Note: the PDK is modified. The flow below ran on IHP SG13G2 with a modified .lib file, in which the cells' delays, pin capacitances and power were randomly rescaled. The results are therefore not those of the original IHP SG13G2. The other PDK files (.lef, .gds, wire RC) are unchanged.

## src/rtl/delta_compressor_ms.sv

```systemverilog
// Purpose: N-lane delta compressor packing per-lane deltas into slots of a word, with raw base/keyframe vectors.
// Latency: one cycle from an accepted input to the registered output word.
// Backpressure: none; every accepted input yields exactly one output word the following cycle.
module delta_compressor_ms #(
    parameter int   N             = 8,
    parameter int   DATA_WIDTH    = 32,
    parameter int   MAX_LOG_SLOTS = 2,
    parameter logic COMPRESSED    = 1'b0,
    parameter int   KEYFRAME_INT  = 16
) (
    input  logic                    clk,
    input  logic                    rst,
    input  logic                    tracing,
    input  logic                    valid_in,
    input  logic [1:0]              log_slots,
    input  logic [N*DATA_WIDTH-1:0] vector_in,
    output logic                    valid_out,
    output logic [N*DATA_WIDTH-1:0] vector_out,
    output logic                    v_out_comp,
    output logic                    inc_tb_ptr
);

    localparam int DW = DATA_WIDTH;
    // One precision variant is built per legal log2(slots) value.
    localparam int NL = MAX_LOG_SLOTS + 1;
    localparam logic [1:0] MAX_LS = 2'(MAX_LOG_SLOTS);
    localparam int KW = (KEYFRAME_INT > 0) ? $clog2(KEYFRAME_INT + 1) : 1;
    localparam logic [KW-1:0] KF_LIMIT = KW'(KEYFRAME_INT);
    // NODATA for a single full-width slot: the state after reset (ls = 0).
    localparam logic [DW-1:0] INV_FULL = {1'b1, {(DW-1){1'b0}}};

    typedef enum logic [1:0] {
        ST_IDLE = 2'd0,
        ST_BASE = 2'd1,
        ST_RUN  = 2'd2
    } state_t;

    state_t          state_q;
    logic [1:0]      ls_q;
    logic [2:0]      ptr_q;
    logic [KW-1:0]   kf_q;
    logic [N*DW-1:0] last_q;
    logic [DW-1:0]   comp_q [N];

    logic            valid_q;
    logic [N*DW-1:0] vec_out_q;
    logic            comp_flag_q;
    logic            inc_q;

    assign valid_out  = valid_q;
    assign vector_out = vec_out_q;
    assign v_out_comp = comp_flag_q;
    assign inc_tb_ptr = inc_q;

    // Requested precision, clamped to the largest variant that was built.
    logic [1:0] ls_new;
    assign ls_new = (log_slots > MAX_LS) ? MAX_LS : log_slots;

    // Per-lane delta, prev - cur, modulo 2^DW.
    logic [DW-1:0] delta [N];
    for (genvar i = 0; i < N; i++) begin : g_delta
        assign delta[i] = last_q[i*DW +: DW] - vector_in[i*DW +: DW];
    end

    // Candidate words, overflow flags and NODATA patterns for every precision.
    logic [DW-1:0] cand_l   [NL][N];
    logic          ovf_l    [NL][N];
    logic [DW-1:0] nodata_l [NL];

    for (genvar l = 0; l < NL; l++) begin : g_prec
        localparam int P = DW >> l;
        localparam int S = 1 << l;
        localparam logic [P-1:0] INV = {1'b1, {(P-1){1'b0}}};

        assign nodata_l[l] = {S{INV}};

        for (genvar i = 0; i < N; i++) begin : g_lane
            logic [DW-1:0] word;
            logic          ovf;

            // Delta must sign-extend from P bits, and the most negative code is reserved as INV.
            assign ovf = (delta[i][DW-1:P-1] != {(DW-P+1){delta[i][DW-1]}}) ||
                         (delta[i][P-1:0] == INV);

            // Slot 0 sits in the MSBs; earlier slots keep their deltas, later slots read INV.
            for (genvar k = 0; k < S; k++) begin : g_slot
                assign word[DW-1-k*P -: P] = (ptr_q > 3'(k))  ? comp_q[i][DW-1-k*P -: P] :
                                             (ptr_q == 3'(k)) ? delta[i][P-1:0] :
                                                                INV;
            end

            assign cand_l[l][i] = word;
            assign ovf_l[l][i]  = ovf;
        end
    end

    // Pick the variant matching the latched precision (and NODATA for the incoming one).
    logic [DW-1:0]   cand_sel [N];
    logic [N*DW-1:0] cand_flat;
    logic            ovf_any;
    logic [DW-1:0]   nodata_cur;
    logic [DW-1:0]   nodata_new;

    always_comb begin
        for (int i = 0; i < N; i++) begin
            cand_sel[i] = '0;
        end
        ovf_any    = 1'b0;
        nodata_cur = INV_FULL;
        nodata_new = INV_FULL;
        for (int l = 0; l < NL; l++) begin
            if (ls_q == 2'(l)) begin
                nodata_cur = nodata_l[l];
                for (int i = 0; i < N; i++) begin
                    cand_sel[i] = cand_l[l][i];
                    ovf_any     = ovf_any | ovf_l[l][i];
                end
            end
            if (ls_new == 2'(l)) begin
                nodata_new = nodata_l[l];
            end
        end
    end

    // Flatten the selected lanes into the output vector layout.
    always_comb begin
        cand_flat = '0;
        for (int i = 0; i < N; i++) begin
            cand_flat[i*DW +: DW] = cand_sel[i];
        end
    end

    // Slot bookkeeping: last slot index of the word and forced-keyframe condition.
    logic [2:0] last_slot;
    logic       wrap;
    logic       kf_hit;
    logic       take_raw;

    assign last_slot = 3'((4'd1 << ls_q) - 4'd1);
    assign wrap      = (ptr_q == last_slot);
    assign kf_hit    = (KEYFRAME_INT != 0) && (kf_q == KF_LIMIT);
    assign take_raw  = ovf_any || kf_hit;

    // Control FSM with registered outputs; tracing low overrides everything.
    always_ff @(posedge clk or posedge rst) begin
        if (rst) begin
            state_q     <= ST_IDLE;
            ls_q        <= '0;
            ptr_q       <= '0;
            kf_q        <= '0;
            last_q      <= '0;
            for (int i = 0; i < N; i++) begin
                comp_q[i] <= INV_FULL;
            end
            valid_q     <= 1'b0;
            vec_out_q   <= '0;
            comp_flag_q <= 1'b0;
            inc_q       <= 1'b0;
        end else begin
            valid_q <= 1'b0;
            if (!tracing) begin
                state_q <= ST_IDLE;
            end else begin
                case (state_q)
                    ST_IDLE: begin
                        state_q <= ST_BASE;
                    end
                    ST_BASE: begin
                        if (valid_in) begin
                            ls_q        <= ls_new;
                            last_q      <= vector_in;
                            vec_out_q   <= vector_in;
                            valid_q     <= 1'b1;
                            comp_flag_q <= ~COMPRESSED;
                            inc_q       <= 1'b1;
                            ptr_q       <= '0;
                            kf_q        <= '0;
                            for (int i = 0; i < N; i++) begin
                                comp_q[i] <= nodata_new;
                            end
                            state_q     <= ST_RUN;
                        end
                    end
                    ST_RUN: begin
                        if (valid_in) begin
                            last_q  <= vector_in;
                            valid_q <= 1'b1;
                            if (take_raw) begin
                                vec_out_q   <= vector_in;
                                comp_flag_q <= ~COMPRESSED;
                                inc_q       <= 1'b1;
                                ptr_q       <= '0;
                                kf_q        <= '0;
                                for (int i = 0; i < N; i++) begin
                                    comp_q[i] <= nodata_cur;
                                end
                            end else begin
                                vec_out_q   <= cand_flat;
                                comp_flag_q <= COMPRESSED;
                                inc_q       <= (ptr_q == 3'd0);
                                ptr_q       <= wrap ? 3'd0 : ptr_q + 3'd1;
                                kf_q        <= kf_q + KW'(1);
                                for (int i = 0; i < N; i++) begin
                                    comp_q[i] <= wrap ? nodata_cur : cand_sel[i];
                                end
                            end
                        end
                    end
                    default: begin
                        state_q <= ST_IDLE;
                    end
                endcase
            end
        end
    end

endmodule

```

## config.mk

```make
export PLATFORM = ihp-sg13g2
export DESIGN_NAME = delta_compressor_ms
export DESIGN_NICKNAME = d
export VERILOG_FILES = /design/src/rtl/delta_compressor_ms.sv
export SDC_FILE = /design/constraint.sdc
export NUM_CORES = 2
export LEC_CHECK = 0
export BUFFER_PORTS_ARGS = -buffer_cell sg13g2_buf_4
export CAP_MARGIN = 20
export CORE_MARGIN = 17
export CORE_UTILIZATION = 63
export CTS_CLUSTER_SIZE = 8
export DETAILED_ROUTE_END_ITERATION = 12
export LIB_FILES = /design/modified/sg13g2_stdcell_typ_1p20V_25C.lib
export PLACE_DENSITY = 0.83
export SLEW_MARGIN = 5
export SYNTH_ARGS = -nofsm -noshare
export SYNTH_HDL_FRONTEND = slang
export SYNTH_SLANG_ARGS = --single-unit
```

## constraint.sdc

```tcl
create_clock -name clk -period 13.3 [get_ports clk]
set_input_delay 0.665 -clock clk [delete_from_list [all_inputs] [get_ports clk]]
set_output_delay 0.665 -clock clk [all_outputs]
set_load 0.02 [all_outputs]
```

## ihp-sg13g2_excerpts/config.mk

```make
# Excerpt of ihp-sg13g2/config.mk
# A value set with ?= is a default, which the design's own settings replace.
export DONT_USE_CELLS += \
sg13g2_lgcp_1 \
sg13g2_sighold \
sg13g2_slgcp_1 \
sg13g2_dfrbp_2
export IO_PLACER_V ?= Metal2
export IO_PLACER_H ?= Metal3
export MIN_ROUTING_LAYER    ?= Metal2
export MAX_ROUTING_LAYER    ?= Metal5
```

## ihp-sg13g2_excerpts/tech.lef

```lef
# Excerpt of ihp-sg13g2/lef/sg13g2_tech.lef
LAYER Metal1
  TYPE ROUTING ;
  DIRECTION HORIZONTAL ;
  PITCH 0.42 ;
  WIDTH 0.16 ;
END Metal1
LAYER Metal2
  TYPE ROUTING ;
  DIRECTION VERTICAL ;
  PITCH 0.48 ;
  WIDTH 0.20 ;
END Metal2
LAYER Metal3
  TYPE ROUTING ;
  DIRECTION HORIZONTAL ;
  PITCH 0.42 ;
  WIDTH 0.20 ;
END Metal3
LAYER Metal4
  TYPE ROUTING ;
  DIRECTION VERTICAL ;
  PITCH 0.48 ;
  WIDTH 0.20 ;
END Metal4
LAYER Metal5
  TYPE ROUTING ;
  DIRECTION HORIZONTAL ;
  PITCH 0.42 ;
  WIDTH 0.20 ;
END Metal5
# Excerpt of ihp-sg13g2/lef/sg13g2_stdcell.lef
SITE CoreSite
  CLASS CORE ;
  SIZE 0.48 BY 3.78 ;
END CoreSite
```

## ihp-sg13g2_excerpts/setRC.tcl

```tcl
# Excerpt of ihp-sg13g2/setRC.tcl
# kohm/um and pF/um, for estimates until the routed wires are extracted.
set_layer_rc -layer Metal2 -resistance 2.53519E-03 -capacitance 1.69121E-04
set_layer_rc -layer Metal3 -resistance 1.54329E-03 -capacitance 1.82832E-04
set_layer_rc -layer Metal4 -resistance 6.31424E-04 -capacitance 1.66454E-04
set_layer_rc -layer Metal5 -resistance 6.84051E-04 -capacitance 8.57431E-05
set_wire_rc -signal -resistance 2.07259E-03 -capacitance 1.73072E-04
set_wire_rc -clock -resistance 2.48603E-03 -capacitance 1.44812E-04
```

## ihp-sg13g2_excerpts/modified/cells.lib

```liberty
/* modified .lib (not the original values) */
/* An excerpt, not the whole library; the values are the modified ones that the flow read. Cells:
   for some kinds of gate, the type with the most total area after synthesis. It also covers part of
   the worst setup path after synthesis. Some of that path's arcs have their delay table, with only
   the index points near the path's slews and loads. Where several tables fit an arc's edges, the
   slowest sets its delay; tables that set no delay on this path are left out. Further tables are
   examples, with their first few index points only. Other cells, attributes and tables are omitted.
   */
/* /design/modified/sg13g2_stdcell_typ_1p20V_25C.lib (modified) */
library (sg13g2_stdcell_typ_1p20V_25C) {
  delay_model : table_lookup;
  capacitive_load_unit (1,pf);
  leakage_power_unit : "1pW";
  time_unit : "1ns";
  voltage_unit : "1V";
  nom_voltage : 1.2;
  power_lut_template (POWER_7x7ds1) {
    variable_1 : input_transition_time;
    variable_2 : total_output_net_capacitance;
  }
  lu_table_template (TIMING_DELAY_7x7ds1) {
    variable_1 : input_net_transition;
    variable_2 : total_output_net_capacitance;
  }
  power_lut_template (passive_POWER_7x1ds1) {
    variable_1 : input_transition_time;
  }
  cell (sg13g2_a21oi_1) {
    area : 9.072;
    pin (Y) {
      direction : "output";
      function : "!((A1*A2)+B1)";
      timing () {
        related_pin : "B1";
        timing_sense : negative_unate;
        timing_type : combinational;
        when : "(A1 * !A2)";
        cell_fall (TIMING_DELAY_7x7ds1) {
          index_1 ("0.0966, 0.174");
          index_2 ("0.001, 0.0234, 0.039");
          values ( \
            "0.0475724, 0.130165, 0.170945", \
            "0.0600938, 0.167421, 0.21523" \
          );
        }
      }
    }
    pin (A1) {
      direction : "input";
      capacitance : 0.00259197;
    }
    pin (A2) {
      direction : "input";
      capacitance : 0.00262256;
    }
    pin (B1) {
      direction : "input";
      capacitance : 0.00247533;
    }
  }
  cell (sg13g2_a221oi_1) {
    area : 14.5152;
    cell_leakage_power : 285.719;
    pin (Y) {
      direction : "output";
      function : "!((A1*A2)+(B1*B2)+C1)";
    }
    pin (A1) {
      direction : "input";
      capacitance : 0.00255123;
    }
    pin (A2) {
      direction : "input";
      capacitance : 0.00258212;
    }
    pin (B1) {
      direction : "input";
      capacitance : 0.0025151;
    }
    pin (B2) {
      direction : "input";
      capacitance : 0.00259771;
    }
    pin (C1) {
      direction : "input";
      capacitance : 0.00245607;
    }
  }
  cell (sg13g2_and2_1) {
    area : 9.072;
    cell_leakage_power : 137.61;
    pin (X) {
      direction : "output";
      function : "(A*B)";
    }
    pin (A) {
      direction : "input";
      capacitance : 0.00249171;
    }
    pin (B) {
      direction : "input";
      capacitance : 0.0024854;
    }
  }
  cell (sg13g2_and4_1) {
    area : 14.5152;
    pin (X) {
      direction : "output";
      function : "(A*B*C*D)";
      timing () {
        related_pin : "A";
        timing_sense : positive_unate;
        timing_type : combinational;
        cell_rise (TIMING_DELAY_7x7ds1) {
          index_1 ("0.0186, 0.0966, 0.174");
          index_2 ("0.001, 0.0234, 0.039");
          values ( \
            "0.153607, 0.265478, 0.326994", \
            "0.194211, 0.307008, 0.368415", \
            "0.227374, 0.341408, 0.403225" \
          );
        }
      }
    }
    pin (A) {
      direction : "input";
      capacitance : 0.00232237;
    }
    pin (B) {
      direction : "input";
      capacitance : 0.00244587;
    }
    pin (C) {
      direction : "input";
      capacitance : 0.00244137;
    }
    pin (D) {
      direction : "input";
      capacitance : 0.00244917;
    }
  }
  cell (sg13g2_buf_1) {
    area : 7.2576;
    cell_leakage_power : 212.912;
    pin (X) {
      direction : "output";
      function : "A";
      internal_power () {
        related_pin : "A";
        rise_power (POWER_7x7ds1) {
          index_1 ("0.0186, 0.0966");
          index_2 ("0.001, 0.0234");
          values ( \
            "0.00377152, 0.00404212", \
            "0.00359241, 0.00381421" \
          );
        }
      }
    }
    pin (A) {
      direction : "input";
      capacitance : 0.00172018;
    }
  }
  cell (sg13g2_buf_4) {
    area : 14.5152;
    pin (X) {
      direction : "output";
      function : "A";
      timing () {
        related_pin : "A";
        timing_sense : positive_unate;
        timing_type : combinational;
        cell_fall (TIMING_DELAY_7x7ds1) {
          index_1 ("0.0186, 0.0966");
          index_2 ("0.001, 0.0936, 0.156");
          values ( \
            "0.0768069, 0.155775, 0.199333", \
            "0.122809, 0.203018, 0.246769" \
          );
        }
      }
    }
    pin (A) {
      direction : "input";
      capacitance : 0.00281363;
    }
  }
  cell (sg13g2_dfrbpq_1) {
    area : 48.9888;
    cell_leakage_power : 592.199;
    pin (Q) {
      direction : "output";
      function : "IQ";
      timing () {
        related_pin : "CLK";
        timing_sense : non_unate;
        timing_type : rising_edge;
        cell_rise (TIMING_DELAY_7x7ds1) {
          index_1 ("0.0186, 0.0966, 0.174");
          index_2 ("0.001, 0.0234");
          values ( \
            "0.164128, 0.232634", \
            "0.203577, 0.272687", \
            "0.23053, 0.299513" \
          );
        }
      }
    }
    pin (CLK) {
      direction : "input";
      capacitance : 0.00243732;
      internal_power () {
        rise_power (passive_POWER_7x1ds1) {
          index_1 ("0.0186, 0.0966");
          values ( \
            "0.0113782, 0.0109803" \
          );
        }
      }
    }
    pin (D) {
      direction : "input";
      capacitance : 0.00124927;
    }
    pin (RESET_B) {
      direction : "input";
      capacitance : 0.00447626;
    }
    ff (IQ,IQN) {
      clear : "RESET_B'";
      clocked_on : "CLK";
      next_state : "D";
    }
  }
  cell (sg13g2_inv_1) {
    area : 5.4432;
    cell_leakage_power : 100.805;
    pin (Y) {
      direction : "output";
      function : "!(A)";
      timing () {
        related_pin : "A";
        timing_sense : negative_unate;
        timing_type : combinational;
        cell_rise (TIMING_DELAY_7x7ds1) {
          index_1 ("0.0186, 0.0966");
          index_2 ("0.001, 0.0234");
          values ( \
            "0.0154235, 0.0636727", \
            "0.0298751, 0.0955342" \
          );
        }
      }
    }
    pin (A) {
      direction : "input";
      capacitance : 0.00289612;
    }
  }
  cell (sg13g2_mux2_1) {
    area : 18.144;
    cell_leakage_power : 261.119;
    pin (X) {
      direction : "output";
      function : "(!S*A0)+(S*A1)";
      timing () {
        related_pin : "A0";
        timing_sense : positive_unate;
        timing_type : combinational;
        cell_rise (TIMING_DELAY_7x7ds1) {
          index_1 ("0.0186, 0.0966, 0.174");
          index_2 ("0.001, 0.0234, 0.039");
          values ( \
            "0.0637652, 0.120764, 0.156591", \
            "0.0924288, 0.149696, 0.185601", \
            "0.111934, 0.169922, 0.205943" \
          );
        }
      }
    }
    pin (A0) {
      direction : "input";
      capacitance : 0.00294738;
    }
    pin (A1) {
      direction : "input";
      capacitance : 0.00305769;
    }
    pin (S) {
      direction : "input";
      capacitance : 0.00535333;
    }
  }
  cell (sg13g2_nand2_1) {
    area : 7.2576;
    cell_leakage_power : 100.745;
    pin (Y) {
      direction : "output";
      function : "!(A*B)";
    }
    pin (A) {
      direction : "input";
      capacitance : 0.00317452;
    }
    pin (B) {
      direction : "input";
      capacitance : 0.00327593;
    }
  }
  cell (sg13g2_nand3_1) {
    area : 9.072;
    pin (Y) {
      direction : "output";
      function : "!(A*B*C)";
      timing () {
        related_pin : "B";
        timing_sense : negative_unate;
        timing_type : combinational;
        cell_fall (TIMING_DELAY_7x7ds1) {
          index_1 ("0.0186, 0.0966");
          index_2 ("0.001, 0.0234, 0.039");
          values ( \
            "0.039453, 0.139596, 0.208417", \
            "0.0586827, 0.165068, 0.234236" \
          );
        }
      }
    }
    pin (A) {
      direction : "input";
      capacitance : 0.00316775;
    }
    pin (B) {
      direction : "input";
      capacitance : 0.00331044;
    }
    pin (C) {
      direction : "input";
      capacitance : 0.00327709;
    }
  }
  cell (sg13g2_nor2b_1) {
    area : 9.072;
    cell_leakage_power : 214.926;
    pin (Y) {
      direction : "output";
      function : "!(A+!B_N)";
    }
    pin (A) {
      direction : "input";
      capacitance : 0.00333277;
    }
    pin (B_N) {
      direction : "input";
      capacitance : 0.00258316;
    }
  }
  cell (sg13g2_nor2b_2) {
    area : 12.7008;
    pin (Y) {
      direction : "output";
      function : "!(A+!B_N)";
      timing () {
        related_pin : "B_N";
        timing_sense : positive_unate;
        timing_type : combinational;
        cell_rise (TIMING_DELAY_7x7ds1) {
          index_1 ("0.0186, 0.0966, 0.174");
          index_2 ("0.001, 0.0468");
          values ( \
            "0.075415, 0.205423", \
            "0.111921, 0.242042", \
            "0.136157, 0.267039" \
          );
        }
      }
    }
    pin (A) {
      direction : "input";
      capacitance : 0.00646568;
    }
    pin (B_N) {
      direction : "input";
      capacitance : 0.00305574;
    }
  }
  cell (sg13g2_o21ai_1) {
    area : 9.072;
    cell_leakage_power : 140.57;
    pin (Y) {
      direction : "output";
      function : "!((A1+A2)*B1)";
      timing () {
        related_pin : "A1";
        timing_sense : negative_unate;
        timing_type : combinational;
        cell_rise (TIMING_DELAY_7x7ds1) {
          index_1 ("0.0186, 0.0966");
          index_2 ("0.001, 0.0234");
          values ( \
            "0.0802098, 0.268352", \
            "0.114418, 0.307238" \
          );
        }
      }
      internal_power () {
        related_pin : "B1";
        rise_power (POWER_7x7ds1) {
          index_1 ("0.0186, 0.0966, 0.174");
          index_2 ("0.001, 0.0234, 0.039");
          values ( \
            "0.00160531, 0.00209212, 0.00208489", \
            "0.00145993, 0.00186839, 0.00190533", \
            "0.00160048, 0.00173127, 0.00186052" \
          );
        }
      }
    }
    pin (A1) {
      direction : "input";
      capacitance : 0.00333783;
    }
    pin (A2) {
      direction : "input";
      capacitance : 0.00330719;
    }
    pin (B1) {
      direction : "input";
      capacitance : 0.00317753;
    }
  }
  cell (sg13g2_or3_1) {
    area : 12.7008;
    cell_leakage_power : 153.623;
    pin (X) {
      direction : "output";
      function : "(A+B+C)";
    }
    pin (A) {
      direction : "input";
      capacitance : 0.00215321;
    }
    pin (B) {
      direction : "input";
      capacitance : 0.00209793;
    }
    pin (C) {
      direction : "input";
      capacitance : 0.00199456;
    }
  }
  cell (sg13g2_or4_1) {
    area : 14.5152;
    pin (X) {
      direction : "output";
      function : "(A+B+C+D)";
      timing () {
        related_pin : "A";
        timing_sense : positive_unate;
        timing_type : combinational;
        cell_fall (TIMING_DELAY_7x7ds1) {
          index_1 ("0.0186, 0.0966");
          index_2 ("0.001, 0.0234");
          values ( \
            "0.225453, 0.330683", \
            "0.257137, 0.362342" \
          );
        }
      }
    }
    pin (A) {
      direction : "input";
      capacitance : 0.00214792;
    }
    pin (B) {
      direction : "input";
      capacitance : 0.00207263;
    }
    pin (C) {
      direction : "input";
      capacitance : 0.00204544;
    }
    pin (D) {
      direction : "input";
      capacitance : 0.0019773;
    }
  }
  cell (sg13g2_xnor2_1) {
    area : 14.5152;
    cell_leakage_power : 231.773;
    pin (Y) {
      direction : "output";
      function : "!(A^B)";
      timing () {
        related_pin : "A";
        timing_sense : non_unate;
        timing_type : combinational;
        cell_rise (TIMING_DELAY_7x7ds1) {
          index_1 ("0.0186, 0.0966, 0.174");
          index_2 ("0.001, 0.0234");
          values ( \
            "0.0435169, 0.149132", \
            "0.0655502, 0.174866", \
            "0.0792378, 0.197094" \
          );
        }
      }
    }
    pin (A) {
      direction : "input";
      capacitance : 0.0059591;
    }
    pin (B) {
      direction : "input";
      capacitance : 0.00539361;
    }
  }
}
```

(results with the modified .lib)
Use of the excerpt's cells after synthesis --
Cells by type:
- dfrbpq_1 | number 783, total area 38358.2 µm²
- o21ai_1 | number 1090, total area 9888.5 µm²
- buf_1 | number 1216, total area 8825.2 µm²
- nand2_1 | number 991, total area 7192.3 µm²
- a221oi_1 | number 380, total area 5515.8 µm²
- a21oi_1 | number 480, total area 4354.6 µm²
- nor2b_1 | number 456, total area 4136.8 µm²
- mux2_1 | number 193, total area 3501.8 µm²
- xnor2_1 | number 210, total area 3048.2 µm²
- inv_1 | number 433, total area 2356.9 µm²
- nand3_1 | number 252, total area 2286.1 µm²
- and2_1 | number 215, total area 1950.5 µm²
- buf_4 | number 102, total area 1480.6 µm²
- and4_1 | number 62, total area 899.9 µm²
- or3_1 | number 58, total area 736.6 µm²
- or4_1 | number 28, total area 406.4 µm²
- nor2b_2 | number 3, total area 38.1 µm²
- other types (20) | number 3177, total area 33472.7 µm²
- all cells | number 10129, total area 128449.3 µm²

Worst setup path after synthesis, arc by arc --
Ideal clock, no wire load.
Launch: path type input to register, input arrival 0.6650 ns
Arc by arc:
- buf_8 | pins A to X, edges rise to rise, input slew 0.0000 ns, fanout 4, output load 0.0152 pF, arc delay 0.0644 ns
- nor2b_2 | pins B_N to Y, edges rise to rise, input slew 0.0250 ns, fanout 4, output load 0.0172 pF, arc delay 0.1243 ns
- a21oi_2 | pins A2 to Y, edges rise to fall, input slew 0.0875 ns, fanout 1, output load 0.0025 pF, arc delay 0.0745 ns
- a221oi_1 | pins A2 to Y, edges fall to rise, input slew 0.0402 ns, fanout 1, output load 0.0066 pF, arc delay 0.1914 ns
- buf_8 | pins A to X, edges rise to rise, input slew 0.1637 ns, fanout 7, output load 0.0246 pF, arc delay 0.1532 ns
- o21ai_1 | pins A2 to Y, edges rise to fall, input slew 0.0400 ns, fanout 1, output load 0.0027 pF, arc delay 0.0637 ns
- buf_4 | pins A to X, edges fall to fall, input slew 0.0472 ns, fanout 4, output load 0.0118 pF, arc delay 0.1029 ns
- o21ai_1 | pins A1 to Y, edges fall to rise, input slew 0.0310 ns, fanout 3, output load 0.0105 pF, arc delay 0.1657 ns
- and3_1 | pins B to X, edges rise to rise, input slew 0.1706 ns, fanout 1, output load 0.0066 pF, arc delay 0.2310 ns
- buf_8 | pins A to X, edges rise to rise, input slew 0.0656 ns, fanout 3, output load 0.0090 pF, arc delay 0.1006 ns
- or4_1 | pins C to X, edges rise to rise, input slew 0.0252 ns, fanout 1, output load 0.0023 pF, arc delay 0.0852 ns
- and4_1 | pins A to X, edges rise to rise, input slew 0.0316 ns, fanout 1, output load 0.0066 pF, arc delay 0.1885 ns
- (+2 left out)
- or4_1 | pins A to X, edges fall to fall, input slew 0.0769 ns, fanout 1, output load 0.0025 pF, arc delay 0.2563 ns
- a221oi_1 | pins B1 to Y, edges fall to rise, input slew 0.0492 ns, fanout 1, output load 0.0034 pF, arc delay 0.1381 ns
- nand4_1 | pins D to Y, edges rise to fall, input slew 0.1232 ns, fanout 1, output load 0.0031 pF, arc delay 0.0979 ns
- o21ai_1 | pins A2 to Y, edges fall to rise, input slew 0.0622 ns, fanout 1, output load 0.0066 pF, arc delay 0.1385 ns
- buf_8 | pins A to X, edges rise to rise, input slew 0.1274 ns, fanout 6, output load 0.0219 pF, arc delay 0.1376 ns
- nand3_1 | pins B to Y, edges rise to fall, input slew 0.0363 ns, fanout 1, output load 0.0027 pF, arc delay 0.0515 ns
- buf_4 | pins A to X, edges fall to fall, input slew 0.0381 ns, fanout 4, output load 0.0282 pF, arc delay 0.1116 ns
- buf_16 | pins A to X, edges fall to fall, input slew 0.0452 ns, fanout 6, output load 0.0448 pF, arc delay 0.1028 ns
- buf_16 | pins A to X, edges fall to fall, input slew 0.0310 ns, fanout 9, output load 0.0465 pF, arc delay 0.0948 ns
- buf_16 | pins A to X, edges fall to fall, input slew 0.0308 ns, fanout 10, output load 0.0254 pF, arc delay 0.0901 ns
- a221oi_1 | pins A2 to Y, edges fall to rise, input slew 0.0260 ns, fanout 1, output load 0.0025 pF, arc delay 0.1460 ns
- a21oi_1 | pins B1 to Y, edges rise to fall, input slew 0.1108 ns, fanout 1, output load 0.0013 pF, arc delay 0.0509 ns
End of the path: data arrival time 3.8046 ns, required time 13.1662 ns, setup slack 9.3615 ns

(results with the modified .lib)
==> flow_metrics.py <==
metrics = {
    "synthesis": {
        "synth_area_per_cell_um2": 12.68,
        "netlist_instances": 10130,
        "synth_comb_area_leader": "simple AND/OR/NAND/NOR gates",
        "synthSimpleGateAreaFrac": 0.2674,
        "synth_xor_area_frac": 0.04317,
        "yosysSeqAreaShare": 0.2986,
        "synth_fp_nets": 10390,
        "ys_ff_latch": 783,
        "synthMuxAreaShare": 0.02726,
        "synth_area_um2": 128500,
        "synth_compound_area_frac": 0.2261,
        "ys.flop_type": "dfrbpq_1",
        "yosysWarnings": 1,
        "synth.distinct_cells": 37,
    },
    "timing": {
        "slew_headroom": 0.5644,
        "setup_viol": 0,
        "rsz0062_at_grt": "false",
        "tns_ns": 0,
        "hold_violations": 0,
        "fmax_mhz": 161.4,
        "tightestPinTransition_ns": 1.092,
        "period_needed_ns": 6.194,
        "worst_slack_ns": 7.106,
        "drv_fanout": 1,
        "final-max-slew-violation-count": 0,
        "fin_crit_sh": 0.4657,
        "clock_skew_ns": 0.01638,
    },
    "cts": {
        "cts.path.max_buffers": 3,
        "cts_buffers": 115,
        "cts-root-buf": "buf_16",
        "clkTransAtPathRegs_ns": 0.03,
        "postCtsHoldBufs": 0,
        "cts_tree": "built",
        "cts-resized-gates": 0,
        "cts_max_level": 4,
        "cts_setup_buffers": 0,
        "clk_latency_ns": 0.44,
        "clock-sinks": 783,
    },
    "placed_design": {
        "place_inst": 9840,
        "port_buffers": 520,
        "pre_cts_slack_ns": 6.955,
        "gp_congestion": 0.5708,
        "hpwl_um": 287700,
    },
    "drt": {
        "via_count": 76580,
        "wl_um": 357300,
        "drc": 0,
        "drtIter0Drc": 8761,
        "dr.pass1.iters": 5,
        "detail-route-antenna-nets": 0,
        "wl_per_cell_um": 35.83,
        "via_per_inst": 7.681,
    },
    "setup_path": {
        "regToRegSetupSlack_ns": 7.25,
        "critPathArrivalTime_ns": 6.50,
        "cp_max_fo": 8,
        "path_common_cell": "buf_1",
        "crit_path_max_incr_delay_ns": 0.54,
        "endpoint_kind": "flop",
        "criticalPathCategory": "input port to flop",
        "crit_chain": "buf_4 -> nor2b_2 -> a21oi_2 -> a221oi_1 -> o21ai_1 -> a221oi_1 -> o21ai_1 -> nand4_1 -> xnor2_1 -> nand4_1 -> or4_1 -> a221oi_1 -> nand4_1 -> o21ai_1 -> buf_1 -> buf_1 -> buf_1 -> buf_1 -> buf_1 -> buf_1 -> a221oi_1 -> a21o_1",
        "worstRegToRegCells": 22,
        "worst-path-buf-inv": 7,
        "cp.required_ns": 13.61,
        "startpoint": "vector_in[64]",
        "critPathTopFamily": "compound AO/OA/AOI/OAI gates",
        "rr_endpoint": "vector_out[165]",
        "rr_startpoint": "last_q[33]",
        "cp_slowest_cell": "a221oi_1",
        "worst_setup_path_start_kind": "input port",
    },
    "power": {
        "leakagePower_nw": 7270,
        "powerDensity_nw_per_um2": 77.63,
        "vdd_ir_drop_max_uv": 2169,
    },
    "global_routing": {
        "grt_start_max_net_pins": 17,
        "grtUsageTotal": 0.1873,
        "first_global_vias": 70290,
        "grt-ovfl-total": 0,
        "grt_antenna_before_repair": 0,
        "grt_pass1_wl_um": 526600,
    },
    "die": {
        "die_w_um": 485.6,
        "start_util": 0.6383,
        "num_rows": 118,
        "core_um2": 201300,
        "die_area_um2": 235800,
        "nWellTaps": 0,
        "pin_count": 521,
        "die_h_um": 485.6,
    },
    "hold_path": {
        "hold_path.class": "flop to flop",
        "min_to": "vector_out[20]",
        "hp-start": "vector_out[20]",
        "holdPathStages": 2,
    },
    "outcome": {
        "violations": "fanout limit",
        "status": "finished, violations left",
    },
    "cells_and_area": {
        "fin_nets": 10220,
        "final_common_cell": "o21ai_1",
        "drive_gt1_frac": 0.06991,
        "area_delta_synth_final_pct": 3.701,
        "antenna_cells": 0,
        "final_cell_count_no_fill": 9970,
        "final_cell_mix": "o21ai_1 (1,090), nand2_1 (991), buf_1 (914)",
    },
    "job": {
        "maxCapViolCount": 0,
    },
}
[worst reg2reg max path, delay by kind of cell, from the launching register on]
kind / cells / stage delay (ns)
multiplexers: 1 / 0.22
flip-flops: 1 / 0.24
AND/OR/NAND/NOR: 5 / 1.11
AO/OA/AOI/OAI: 9 / 2.26
buffers and inverters: 7 / 2.12
[metrics by stage]
step	instance area, µm²	util	total power, mW	hold WS (ns)
after CTS	133200	0.6619	10.16	0.2931
after global routing	133200	0.6619	10.77	0.3004
after detailed placement	127400	0.6328	8.545	0.2818
after global placement	127400	0.6328	8.411	0.2772
after floorplan	128500	-	7.377	0.2712
final	133200	0.6619	10.34	0.2915
[cell families (layout without fill, tap and decap cells)]
kind of cell / Yosys count / count (layout)
AOI/OAI and AO/OA: 2741 / 2741
muxes: 193 / 193
and+or+nand+nor: 3874 / 3874
DFF: 783 / 783
xor gates and xnor gates: 382 / 382
buffers and inverters: 2156 / 1997
[area by class of cell]
| cell class | count | area (µm²) |
|---|---|---|
| Timing Repair Buffer | 1434 | 14180 |
| Multi-Input combinational cell | 7190 | 72460 |
| Inverter | 433 | 2357 |
| Sequential cell | 783 | 38360 |
| Fill cell | 10150 | 68030 |
| Clock buffer | 130 | 5866 |
[Yosys cell counts (all sizes together) (74+ instances only)]
master,n,area (µm²)
a21o,371,4712
a21oi,485,4427
a221oi,380,5516
a22oi,415,4502
and2,215,1950
and3,74,939.9
buf,1723,15290
dfrbpq,783,38360
inv,433,2357
mux2,193,3502
nand2,991,7192
nand2b,411,3734
nand3,252,2286
nand4,235,2558
nor2,554,4024
nor2b,459,4175
nor3,338,3313
nor4,92,1023
o21ai,1090,9888
xnor2,210,3048
xor2,172,2497
[where the power goes]
group	internal [mW]	total, mW	switching, mW
sequential	3.98	4.29	0.309
combinational	1.31	4.44	3.13
clock	0.928	1.61	0.681
[sequential cells by signal (all words and copies together), names as in the netlist]
signal and flops:
comp_q 256, inc_tb_ptr 1, kf_q 5, last_q 256, ls_q 2, ptr_q 3, state_q 2, v_out_comp 1
valid_out 1, vector_out 256
[metal layers]
layer / track usage / routed length, µm
Metal3: 0.2943 / 156200
Metal5: 0.002860 / 3093
Metal2: 0.4358 / 152600
Metal4: 0.03205 / 45430
[worst max path at each step]
| stage | end | slack [ns] | cells past startpoint |
|---|---|---|---|
| floorplan | comp_q[0] | 3.67 | 1 |
| global placement | comp_q[159] | 7.13 | 22 |
| detailed placement | comp_q[156] | 6.95 | 22 |
| CTS | comp_q[149] | 7.42 | 22 |
| global route | vector_out[165] | 6.89 | 22 |
| finish | vector_out[165] | 7.11 | 22 |
No activity file was read; power rests on OpenSTA's default activity.
